## src/rtl/distance_averager.sv

```systemverilog
`default_nettype none
// ============================================================================
// Module   : distance_averager
// Purpose  : Sliding-window averager for 12-bit distance samples. It averages
//            the most recent 2**LOG2_N accepted samples using a circular
//            buffer and a running sum. The registered average feeds the
//            intensity mapping stage, where 0xFFF means "farthest" (minimum
//            intensity). That is why the idle and warm-up value is all ones.
// Revision : 1.0 - initial release
// ----------------------------------------------------------------------------
// Parameters
//   LOG2_N       log2 of window length, N = 2**LOG2_N (legal 1..6)
//   W            sample / average width in bits
// Ports
//   clk          in   1  system clock, rising edge
//   reset_n      in   1  asynchronous reset, active low
//   sample       in   W  new distance sample, qualified by sample_valid
//   sample_valid in   1  accept strobe, back-to-back allowed
//   flush        in   1  synchronous clear of the window (wins over accept)
//   average      out  W  registered window average (floor)
//   avg_valid    out  1  one-cycle pulse per accepted sample once filled
//   filled       out  1  N samples accepted since reset/flush
// ============================================================================
module distance_averager #(
    parameter int LOG2_N = 3,
    parameter int W      = 12
) (
    input  logic         clk,
    input  logic         reset_n,
    input  logic [W-1:0] sample,
    input  logic         sample_valid,
    input  logic         flush,
    output logic [W-1:0] average,
    output logic         avg_valid,
    output logic         filled
);

    localparam int N  = 1 << LOG2_N;
    // N * (2**W - 1) always fits in W + LOG2_N bits, so the sum never wraps.
    localparam int SW = W + LOG2_N;
    // The count must be able to hold the value N itself.
    localparam int CW = LOG2_N + 1;

    localparam logic [CW-1:0] N_CNT    = CW'(N);
    localparam logic [W-1:0]  AVG_IDLE = '1;

    // Window storage. It is deliberately not reset: entries are only read
    // back once the window is full, and by then every slot has been rewritten.
    logic [W-1:0]      win_q [N];

    logic [LOG2_N-1:0] wptr_q,      wptr_d;
    logic [CW-1:0]     count_q,     count_d;
    logic [SW-1:0]     sum_q,       sum_d;
    logic              filled_q,    filled_d;
    logic              pending_q,   pending_d;
    logic [W-1:0]      average_q,   average_d;
    logic              avg_valid_q, avg_valid_d;

    logic              accept_w;
    logic [W-1:0]      old_w;

    // flush drops a coincident sample.
    assign accept_w = sample_valid & ~flush;

    // Before the window is full, the slot being overwritten holds nothing
    // that belongs to the running sum.
    assign old_w = filled_q ? win_q[wptr_q] : '0;

    // ------------------------------------------------------------------
    // Next-state logic
    // ------------------------------------------------------------------
    always_comb begin
        wptr_d      = wptr_q;
        count_d     = count_q;
        sum_d       = sum_q;
        filled_d    = filled_q;
        pending_d   = 1'b0;
        average_d   = average_q;
        avg_valid_d = 1'b0;

        if (flush) begin
            wptr_d      = '0;
            count_d     = '0;
            sum_d       = '0;
            filled_d    = 1'b0;
            pending_d   = 1'b0;
            average_d   = AVG_IDLE;
            avg_valid_d = 1'b0;
        end else begin
            // Output stage. It works on the sum registered by the previous
            // accept, so it runs independently of this cycle's accept.
            // During warm-up the average keeps its idle value.
            if (pending_q && filled_q) begin
                average_d   = sum_q[SW-1:LOG2_N];
                avg_valid_d = 1'b1;
            end

            if (accept_w) begin
                // The sum stays non-negative, because old_w is already
                // part of it.
                sum_d     = sum_q + SW'(sample) - SW'(old_w);
                wptr_d    = wptr_q + 1'b1;
                count_d   = (count_q == N_CNT) ? count_q : count_q + 1'b1;
                filled_d  = filled_q | (count_q == N_CNT - 1'b1);
                pending_d = 1'b1;
            end
        end
    end

    // ------------------------------------------------------------------
    // State registers
    // ------------------------------------------------------------------
    always_ff @(posedge clk or negedge reset_n) begin
        if (!reset_n) begin
            wptr_q      <= '0;
            count_q     <= '0;
            sum_q       <= '0;
            filled_q    <= 1'b0;
            pending_q   <= 1'b0;
            average_q   <= AVG_IDLE;
            avg_valid_q <= 1'b0;
        end else begin
            wptr_q      <= wptr_d;
            count_q     <= count_d;
            sum_q       <= sum_d;
            filled_q    <= filled_d;
            pending_q   <= pending_d;
            average_q   <= average_d;
            avg_valid_q <= avg_valid_d;
        end
    end

    always_ff @(posedge clk) begin
        if (accept_w) begin
            win_q[wptr_q] <= sample;
        end
    end

    assign average   = average_q;
    assign avg_valid = avg_valid_q;
    assign filled    = filled_q;

endmodule
`default_nettype wire

```

## config.mk

```make
export PLATFORM = ihp-sg13g2
export DESIGN_NAME = distance_averager
export DESIGN_NICKNAME = d
export VERILOG_FILES = /design/src/rtl/distance_averager.sv
export SDC_FILE = /design/constraint.sdc
export NUM_CORES = 1
export LEC_CHECK = 0
export ABC_AREA = 1
export BUFFER_PORTS_ARGS = -buffer_cell sg13g2_buf_2
export CAP_MARGIN = 20
export CORE_AREA = 22 22 226 229
export DETAILED_ROUTE_END_ITERATION = 7
export DIE_AREA = 0 0 248 251
export GPL_ROUTABILITY_DRIVEN = 0
export GPL_TIMING_DRIVEN = 1
export PLACE_DENSITY_LB_ADDON = 0.3
export REMOVE_ABC_BUFFERS = 1
export SKIP_LAST_GASP = 1
export SYNTH_ARGS = -nofsm -noshare
export SYNTH_HDL_FRONTEND = slang
export SYNTH_SLANG_ARGS = --single-unit
```

## constraint.sdc

```tcl
create_clock -name clk -period 4 [get_ports clk]
set_clock_uncertainty 0.15 [all_clocks]
set_input_delay 0 -clock clk [delete_from_list [all_inputs] [get_ports clk]]
set_output_delay 0 -clock clk [all_outputs]
set_load 0.01 [all_outputs]
```

# == Word-level counts from Yosys, hierarchy flattened ==
# Memory sizes are Yosys's and may differ from the RTL's.
# Cells that the tools add are included.
# op_classes
bitwise,3
add_sub_neg,4
n_eq_ne,3
n_reduce_logical,4
muxes,17
# op_table
operator,n
12-bit two-way mux,3
15-bit two-way mux,2
15-bit by 12-bit adder with 15-bit output,1
15-bit by 12-bit subtractor with 15-bit output,1
4-bit two-way mux,3
1-bit two-way mux,7
3-bit two-way mux,2
4-bit by 1-bit adder with 4-bit output (second input constant),1
4-bit by 3-bit == test with 1-bit output (second input constant),1
4-bit == test (second input constant),1
2-bit nonzero test,2
3-bit by 1-bit adder with 3-bit output (second input constant),1
2-bit != test (second input constant),1
2-bit AND reduction,1
1-bit bitwise AND,1
1-bit logical AND,1
1-bit inverter,1
1-bit bitwise OR,1
# totals
output_inout_bits,14
elab_cells,39
register_bits,37
memories,1
ram_bits,96
# mem_list
name,depth,word_bits,read_ports,rd_ports_with_merged_regs,wr,line,rtl
win_q,8,12,1,0,1,49,logic [W-1:0] win_q [N];

# == Depth between registers and ports, before layout ==
# Gate-level depths: netlist of the first run.
# An unclocked memory read counts as a cell.
# depth
depth_word,5
mapped_depth,32
mapped_depth_nobuf,31

# == Worst setup path after synthesis of the first run ==
# No wires, ideal clock.
# synth_path
kind,register to register
startpoint,reg wptr_q[0]
endpoint,reg sum_q[13]
path_buffers,2
setup_slack_ps,1647
arrival_time_ps,2086
required_ps,3733
synth_period_minus_slack_ps,2353
path_stages_with_launch,32
setup_time_ps,117
cell_sequence,dfrbpq_1 > buf_16 > inv_8 > nand3_1 > inv_2 > buf_4 > a22oi_1 > nand3_1 > nand2_1 > nand2_1 > nand2_1 > xnor2_1 > nor2_2 > o21ai_1 > nand2_2 > nand2_2 > nand2_2 > nand2_2 > nand2_2 > nand2_2 > nand2_2 > nand3_1 > nand3_1 > nand2_2 > nand2_2 > nand2_2 > nand3_1 > nand2_2 > nand2_1 > nand2_1 > nand3_1 > nand2_1
# synth_between
elab_chain_cells,5
# synth_rtl
element,line,rtl
"start, declared",51,"logic [LOG2_N-1:0] wptr_q, wptr_d;"
"start signal, assigned",123,wptr_q <= wptr_d;
memory 8 x 12 bit,--,
12-bit two-way mux,67,assign old_w = filled_q ? win_q[wptr_q] : '0;
15-bit by 12-bit subtractor with 15-bit output,101,sum_d = sum_q + SW'(sample) - SW'(old_w);
15-bit two-way mux,98,if (accept_w) begin
15-bit two-way mux,81,if (flush) begin
"end signal, assigned",125,sum_q <= sum_d;
"end, declared",53,"logic [SW-1:0] sum_q, sum_d;"
# No other way between the ends. The select of a mux whose other input is x is not followed.
# A chain may end at the register's enable or synchronous reset.

# == Worst setup path after layout of the first run ==
# layout_path
startpoint,reg wptr_q[2]
endpoint,reg sum_q[13]
# The elaborated chain is that of the path after synthesis.

==> results of run 1 <==
-- path summary, 6_finish.rpt --
| kind | from | to | slack (ns) |
|---|---|---|---|
| max reg2reg | wptr_q[2] | sum_q[13] | 0.87 |
| min | flush | wptr_q[2] | 0.04 |
| min reg2reg | win_q[0][7] | win_q[0][7] | 0.14 |
| max in group asynchronous | reset_n | pending_q | 3.15 |
| min in group asynchronous | reset_n | count_q[1] | 0.09 |
| max | wptr_q[2] | sum_q[13] | 0.87 |
-- registers in the layout (all words and copies together), names as in the netlist --
name,cells
win_q,96
sum_q,15
average,12
count_q,4
wptr_q,3
avg_valid,1
filled,1
pending_q,1
-- report_power, final --
group          switching (mW)  internal [mW]
Combinational           0.249          0.166
Clock                   0.499           1.19
Sequential             0.0708           2.04
-- critical path: cells and delay by family (launching register included) --
kind,cells,cell delay [ns]
AND/OR/NAND/NOR,26,1.87
flip-flops,1,0.31
XOR/XNOR,1,0.12
AO/OA/AOI/OAI,2,0.26
buffers and inverters,2,0.29
-- metal layers --
| layer | vias to the layer above | wire (um) |
|---|---|---|
| Metal1 | 3086 | - |
| Metal2 | 2584 | 13300 |
| Metal3 | 59 | 10900 |
| Metal4 | 2 | 376 |
| Metal5 | - | 26 |
-- synth_stat cells (all sizes together) --
master / instances / area (um^2)
nand2: 151 / 1180
dfrbpq: 133 / 6520
o21ai: 119 / 1080
inv: 74 / 434
a21oi: 71 / 650
nor2: 67 / 508
buf: 39 / 385
nand3: 37 / 336
a22oi: 30 / 325
xnor2: 15 / 218
nor2b: 14 / 127
nand2b: 13 / 118
nor3: 6 / 54.4
mux2: 5 / 90.7
nand3b: 5 / 63.5
a21o: 4 / 50.8
and2: 4 / 36.3
nand4: 4 / 43.5
or2: 2 / 18.1
xor2: 2 / 29.0
a221oi: 1 / 14.5
tiehi: 1 / 7.26
-- cell type report --
class / instances / area, um^2 / share of cell area (%)
flip-flops and latches: 133 / 6520 / 43.2
multi-input cells: 550 / 4940 / 32.8
inverters: 74 / 434 / 2.88
clock buffers: 49 / 1500 / 9.98
tie cells: 96 / 697 / 4.62
clock inverters: 5 / 27.2 / 0.181
repair buffers: 104 / 953 / 6.32
-- stage by stage --
stage	util (%)	setup WS (ns)	instances	hold WS (ns)	total power, mW
floorplan	-	1.35	853	-0.0942	2.41
detailed placement	32.0	0.873	941	0.0445	2.53
global route	36.3	0.490	1011	0.0158	4.38
finish	36.3	0.874	1011	0.0361	4.21
global placement	32.0	0.886	941	0.0406	2.52
CTS	36.3	0.860	1011	0.00627	4.24
-- what timing repair did --
item,CTS,global route
endpoints found under the setup margin,0,0
hold buffers,16,0
endpoints found under the hold margin,138,0
-- cell families (layout without fill, tap and decap cells) --
logic type / count (synthesis) / after routing
other: 1 / 96
muxes: 5 / 5
buffers and inverters: 113 / 232
AOI/OAI and AO/OA: 225 / 225
and+or+nand+nor: 303 / 303
DFF: 133 / 133
xor gates and xnor gates: 17 / 17
==> metrics.yaml, run 1 <==
finalCritPeriodShare_pct: 78.1
grt_usage_pct: 5.47
syn-cell-area_um2: 12300
rows: 54
power.density_nw_per_um2: 280
clock_sinks: 133
layout_commonest_cell: "dfrbpq_1"
drv_fanout: 1
cp_data_required_time_ns: 4.10
metal2_usage_pct: 13.3
ys_seq_area_share_pct: 53.0
max-slew-margin-rel_pct: 82.0
slew_viol_final: 0
final_hold_viol_count: 0
root_buffer: "buf_8"
synth-compound-area-share_pct: 17.3
grt_antenna_before_repair: 0
ant_nets: 0
syn_area_per_cell_um2: 15.4
grt_pass1_wl_mm: 39.0
wl_mm: 24.5
cts_setup_buffers: 0
setup_violations: 0
n_tap_cell: 0
use_metal4_pct: 0.0429
path_max_fanout: 8
dieHeight_um: 251
status: "finished with violations"
max_freq_mhz: 320
synthXorXnorAreaFrac_pct: 2.01
worstSetupStartpointType: "flop"
dr.pass1.iters: 4
synthMuxAreaShare_pct: 0.739
drive_gt1_share_pct: 11.4
nets: 1024
num_vias: 5731
ys_warn_count: 1
portBuffers: 29
fp.dieArea_um2: 62200
tns_ns: 0
grt_max_degree: 17
synth-simple-area-share_pct: 20.2
worst_pin_slew_ns: 0.452
path_clk_slew_ns: 0.03
core_um2: 41500
use_metal3_pct: 9.00
die_width_um: 248
power_leakage_nw: 1730
drv_cap: 0
syn_to_final_growth_pct: 22.7
wl_per_cell_um: 24.3
top_usage_layer: "Metal2"
synth_comb_area_leader: "simple AND/OR/NAND/NOR gates"
clk_latency_ns: 0.37
rsz0062_at_grt: "false"
diodes: 0
htreeDepth: 5
min_path_cells: 3
post-route-min-period_ns: 3.13
first_global_vias: 6057
final_cell_area_um2: 15100
drcViolationCount: 0
fillCellCount: 2679
ir_drop_v: 0.00689
dpl.hpwl_mm: 18.5
cts_buffers: 49
cts_tree: "done"
viasPerCell: 5.67
synth_cells: 797
dr.first_iter.drc_count: 270
failed_checks: "fanout limit"
worst_hold_path_type: "input port to flop"
cts_max_path_buffers: 3
post_cts_resized: 0
ys_seq_elements: 133
initial_core_util_pct: 29.6
grt-ovfl-total: 0
num_io_pins: 30
synth.distinct_cells: 32
crit_top_cell: "nand2_2"
cp-end-kind: "flop"
placed_area_um2: 13300
cp.arrival_ns: 3.22
final_cell_mix: "dfrbpq_1 (133), nand2_1 (128), o21ai_1 (119)"
cpPeakStageDelay_ns: 0.32
crit_slowest_cell: "nor2_1"
crit_type: "flop to flop"
reg2reg_depth: 31
(Power assumes the default switching activity.)
==> run 2: changes to the inputs <==
==> constraint.sdc (replaced) <==
create_clock -name clk -period 2.8 [get_ports clk]
set_clock_uncertainty 0.15 [all_clocks]
set_input_delay 0 -clock clk [delete_from_list [all_inputs] [get_ports clk]]
set_output_delay 0 -clock clk [all_outputs]
set_load 0.01 [all_outputs]
==> run 2 against run 1 <==
- the run still ends with fanout limit unresolved
- routed wire length is 0.48% higher
- core utilization up 1.5 points
- sequential power is 43% higher
- die area stayed put
- cell count rose by 5.8%
- cell area is 4.1% higher
- hold slack better by 0.014 ns
- largest cell class unchanged
- largest power group unchanged
==> metrics.yaml, run 2 (synthesis results as in run 1) <==
largest_reg_flops: 96
layout_commonest_cell: "dfrbpq_1"
viasPerCell: 5.58
rows: 54
drv_fanout: 1
n_tap_cell: 0
power.density_nw_per_um2: 390
finalCritPeriodShare_pct: 95.3
dieHeight_um: 251
ir_drop_v: 0.0148
htreeDepth: 5
final_cells: 1070
setup_violations: 0
clock_sinks: 133
initial_core_util_pct: 29.6
worstSetupStartpointType: "flop"
grt_antenna_before_repair: 0
cp.arrival_ns: 2.75
r2r_slack_ns: 0.13
crit_type: "flop to flop"
wl_per_cell_um: 23.0
die_width_um: 248
cts_buffers: 49
cts_max_path_buffers: 3
portBuffers: 29
slew_viol_final: 0
diodes: 0
core_um2: 41500
post-route-min-period_ns: 2.67
clk_latency_ns: 0.37
power_leakage_nw: 1700
grt_max_degree: 17
max-slew-margin-rel_pct: 81.4
grt_usage_pct: 5.31
nets: 1083
wl_mm: 24.7
status: "finished with violations"
path_clk_slew_ns: 0.02
drv_cap: 0
syn_to_final_growth_pct: 27.7
cts_tree: "done"
total_power_mw: 6.12
cp-end-kind: "flop"
top_register: "win_q"
rsz0062_at_grt: "true"
grt_pass1_wl_mm: 38.1
grt-ovfl-total: 0
final_hold_viol_count: 0
num_vias: 5969
drcViolationCount: 0
final_cell_mix: "dfrbpq_1 (131), nand2_1 (122), o21ai_1 (119)"
max_freq_mhz: 375
dr.pass1.iters: 4
ant_nets: 0
dr.first_iter.drc_count: 248
worst_pin_slew_ns: 0.467
cpPeakStageDelay_ns: 0.26
dpl.hpwl_mm: 18.2
drive_gt1_share_pct: 14.0
path_max_fanout: 7
worst_slack_ns: 0.132
place_ws_ns: 0.0877
worst_hold_path_type: "input port to flop"
first_global_vias: 5992
num_io_pins: 30
crit_top_cell: "nand2_2"
crit_slowest_cell: "dfrbpq_2"
dp.cells: 947
cp_data_required_time_ns: 2.88
fp.dieArea_um2: 62200
root_buffer: "buf_8"
failed_checks: "fanout limit"
-- run 2: changes by cell type in the layout (fill, tap and decap cells not counted), sizes merged --
| cell | before | now |
|---|---|---|
| buf | 137 | 193 |
| dlygate4sd3 | 16 | 19 |
-- run 2: path summary, 6_finish.rpt --
path	startpoint	cells past startpoint	to
min in group asynchronous	reset_n	2	sum_q[14]
max reg2reg	wptr_q[0]	28	sum_q[7]
max	wptr_q[0]	28	sum_q[7]
min	flush	3	count_q[0]
min reg2reg	win_q[0][0]	2	win_q[0][0]
max in group asynchronous	reset_n	4	count_q[2]
-- run 2: per-stage QoR --
step	hold slack, ns	util [%]	TNS [ns]	cell area, um^2
after floorplan	-0.0942	-	0	12600
after global placement	0.0316	32.1	0	13300
after detailed placement	0.0326	32.1	0	13300
after CTS	0.00482	36.4	0	15100
after global routing	0.00734	37.8	-0.578	15700
final	0.0499	37.8	0	15700
-- run 2: area by class of cell --
cell class	count	area, um^2
Clock inverter	5	27.2
Fill cell	2645	25900
Sequential cell	133	6520
Tie cell	96	697
Timing Repair Buffer	163	1480
Inverter	74	434
Clock buffer	49	1500
Multi-Input combinational cell	550	5020
-- run 2: worst max-delay path, delay by kind of cell, from the launching register on --
| kind | cells | cell delay [ns] |
|---|---|---|
| AOI/OAI and AO/OA | 5 | 0.42 |
| buffers and inverters | 9 | 0.68 |
| DFF | 1 | 0.26 |
| and+or+nand+nor | 14 | 1.01 |
-- run 2: timing repair --
action / in CTS / in global routing
hold buffers: 16 / 3
setup buffers: 0 / 52
resized for setup: 0 / 30
hold endpoints to repair: 135 / 5
setup endpoints to repair: 0 / 6
-- run 2: where the power goes --
group | switching (mW) | total, mW | internal [mW]
clock network | 0.701 | 2.40 | 1.70
logic | 0.396 | 0.701 | 0.304
registers | 0.102 | 3.02 | 2.92
total | 1.20 | 6.12 | 4.92
-- run 2: metal layers --
| metal | share of wire, % | GRT usage (%) | wire (um) | vias up |
|---|---|---|---|---|
| Metal4 | 1.6 | 0 | 391 | 3 |
| Metal5 | 0.077 | 0 | 19 | - |
| Metal1 | - | - | - | 3205 |
| Metal2 | 55 | 13.1 | 13700 | 2675 |
| Metal3 | 43 | 8.64 | 10600 | 86 |
==> run 3: changes to the inputs <==
--- a/config.mk
+++ b/config.mk
@@ -13,6 +13,7 @@
 export DIE_AREA = 0 0 248 251
 export GPL_ROUTABILITY_DRIVEN = 0
 export GPL_TIMING_DRIVEN = 1
+export MAX_ROUTING_LAYER = Metal4
 export PLACE_DENSITY_LB_ADDON = 0.3
 export REMOVE_ABC_BUFFERS = 1
 export SKIP_LAST_GASP = 1
==> constraint.sdc (replaced) <==
create_clock -name clk -period 2.2 [get_ports clk]
set_clock_uncertainty 0.15 [all_clocks]
set_input_delay 0 -clock clk [delete_from_list [all_inputs] [get_ports clk]]
set_output_delay 0 -clock clk [all_outputs]
set_load 0.01 [all_outputs]
==> run 3 against run 2 <==
- the flow finishes with violations (fanout limit, setup timing)
- via count increased by 6.3%
- routed wire length is 5.2% higher
- core utilization grew 2.1 points
- sequential cell count unchanged
- die area unchanged
- non-clock buffer count increased by 123
- critical path type unchanged
- combinational power rose by 42%
- maximum frequency is 0.20% lower
- clock-buffer cell count stayed put
==> metrics.yaml, run 3 (synthesis results as in run 1) <==
status: "finished with violations"
failed_checks: "fanout limit, setup timing"
utilization_pct: 39.8
cts_buffers: 49
placed_area_um2: 14200
cp_data_required_time_ns: 2.29
worstSetupStartpointType: "flop"
htreeDepth: 5
crit_top_cell: "buf_1"
power.density_nw_per_um2: 477
max-slew-margin-rel_pct: 84.9
worst_hold_path_type: "input port to flop"
finalCritPeriodShare_pct: 122
startpoint: "wptr_q[1]"
cp-end-kind: "flop"
cpPeakStageDelay_ns: 0.22
core_um2: 41500
final_hold_viol_count: 0
crit_slowest_cell: "dfrbpq_2"
crit_type: "flop to flop"
cts_tree: "done"
first_global_vias: 6429
dr.first_iter.drc_count: 242
final_cell_mix: "buf_1 (227), dfrbpq_1 (130), nand2_1 (124)"
top_register: "win_q"
root_buffer: "buf_8"
power_frac_seq_pct: 48.5
rows: 54
rsz0062_at_grt: "true"
p_int_mw: 6.33
die_width_um: 248
worst_pin_slew_ns: 0.378
total_power_mw: 7.90
path_max_fanout: 6
portBuffers: 29
grt_max_degree: 17
drv_fanout: 1
netSwitchingFraction_pct: 19.8
timing.rr.end: "sum_q[1]"
slew_viol_final: 0
clock_sinks: 133
final_cells: 1193
worst_slack_ns: -0.474
tns_ns: -3.23
ir_drop_v: 0.0140
drcViolationCount: 0
cts_max_path_buffers: 3
setup_violations: 11
fillCellCount: 2629
use_metal3_pct: 9.17
nets: 1206
drive_gt1_share_pct: 12.2
use_metal4_pct: 0
hold_slack_ns: 0.0333
final_cell_area_um2: 16500
diodes: 0
dpl.hpwl_mm: 19.0
switchingPower_mw: 1.57
clk_latency_ns: 0.37
n_tap_cell: 0
min_path_cells: 4
place_ws_ns: -0.368
top_usage_layer: "Metal2"
dr.pass1.iters: 5
dp.cells: 1054
dieHeight_um: 251
initial_core_util_pct: 29.6
grt-ovfl-total: 0
num_io_pins: 30
ant_nets: 0
grt_usage_pct: 7.93
wl_per_cell_um: 21.7
grt_pass1_wl_mm: 41.1
num_vias: 6347
largest_reg_flops: 96
reg2reg_depth: 30
syn_to_final_growth_pct: 34.7
max_freq_mhz: 374
layout_commonest_cell: "buf_1"
wl_mm: 25.9
path_clk_slew_ns: 0.02
endpoint: "sum_q[1]"
clkPwrFrac_pct: 38.9
reg2reg_from: "wptr_q[1]"
r2r_slack_ns: -0.47
viasPerCell: 5.32
comb_power_share_pct: 12.6
cp.arrival_ns: 2.76
power_leakage_nw: 1660
post-route-min-period_ns: 2.67
fp.dieArea_um2: 62200
metal2_usage_pct: 14.2
drv_cap: 0
grt_antenna_before_repair: 0
-- run 3: how the worst min path moves through the flow --
| stage | start | end | slack [ns] |
|---|---|---|---|
| 2_1_floorplan | flush | wptr_q[2] | -0.09 |
| 5_1_grt | sample[9] | win_q[5][9] | 0.01 |
| 3_5_place_dp | sample[9] | win_q[5][9] | 0.04 |
| 6_report | sample[9] | win_q[5][9] | 0.03 |
| 4_1_cts | sample[0] | win_q[3][0] | 0.03 |
| 3_3_place_gp | sample[9] | win_q[5][9] | 0.04 |
-- run 3: worst max-delay path: cells and delay by family (launching register included) --
family / cells / cell delay [ns]
AOI/OAI and AO/OA: 2 / 0.11
buffers and inverters: 19 / 1.36
DFF: 1 / 0.22
and+or+nand+nor: 9 / 0.74
-- run 3: metal layers --
layer   part of all wire [%]  vias up  routed length (um)
Metal2                    55     2790               14200
Metal4                   1.9        0                 489
Metal1                     -     3461                   -
Metal3                    43       96               11300
Metal5                     0        -                   0
-- run 3: power by group through the flow --
| stage | Combinational (mW) | Sequential, mW | Clock [mW] |
|---|---|---|---|
| 2_1_floorplan | 0.560 | 3.82 | 0 |
| 3_3_place_gp | 0.856 | 3.86 | 0 |
| 3_5_place_dp | 0.870 | 3.86 | 0 |
| 4_1_cts | 0.973 | 3.84 | 3.10 |
| 5_1_grt | 1.13 | 3.86 | 3.22 |
| 6_report | 0.997 | 3.83 | 3.07 |
-- run 3: final cells by class --
| type | instances | area [um^2] | share of cell area, % |
|---|---|---|---|
| Clock buffer | 49 | 1500 | 9.09 |
| Clock inverter | 5 | 27.2 | 0.164 |
| Inverter | 74 | 437 | 2.64 |
| Multi-Input combinational cell | 550 | 4990 | 30.1 |
| Sequential cell | 133 | 6520 | 39.4 |
| Tie cell | 96 | 697 | 4.21 |
| Timing Repair Buffer | 286 | 2370 | 14.3 |
-- run 3: timing repair --
| action | CTS | global route |
|---|---|---|
| endpoints found under the hold margin | 128 | 0 |
| setup buffers | 69 | 10 |
| endpoints found under the setup margin | 8 | 12 |
| hold buffers | 16 | 0 |
| gates resized for setup | 14 | 7 |
| pin swaps | 17 | 16 |
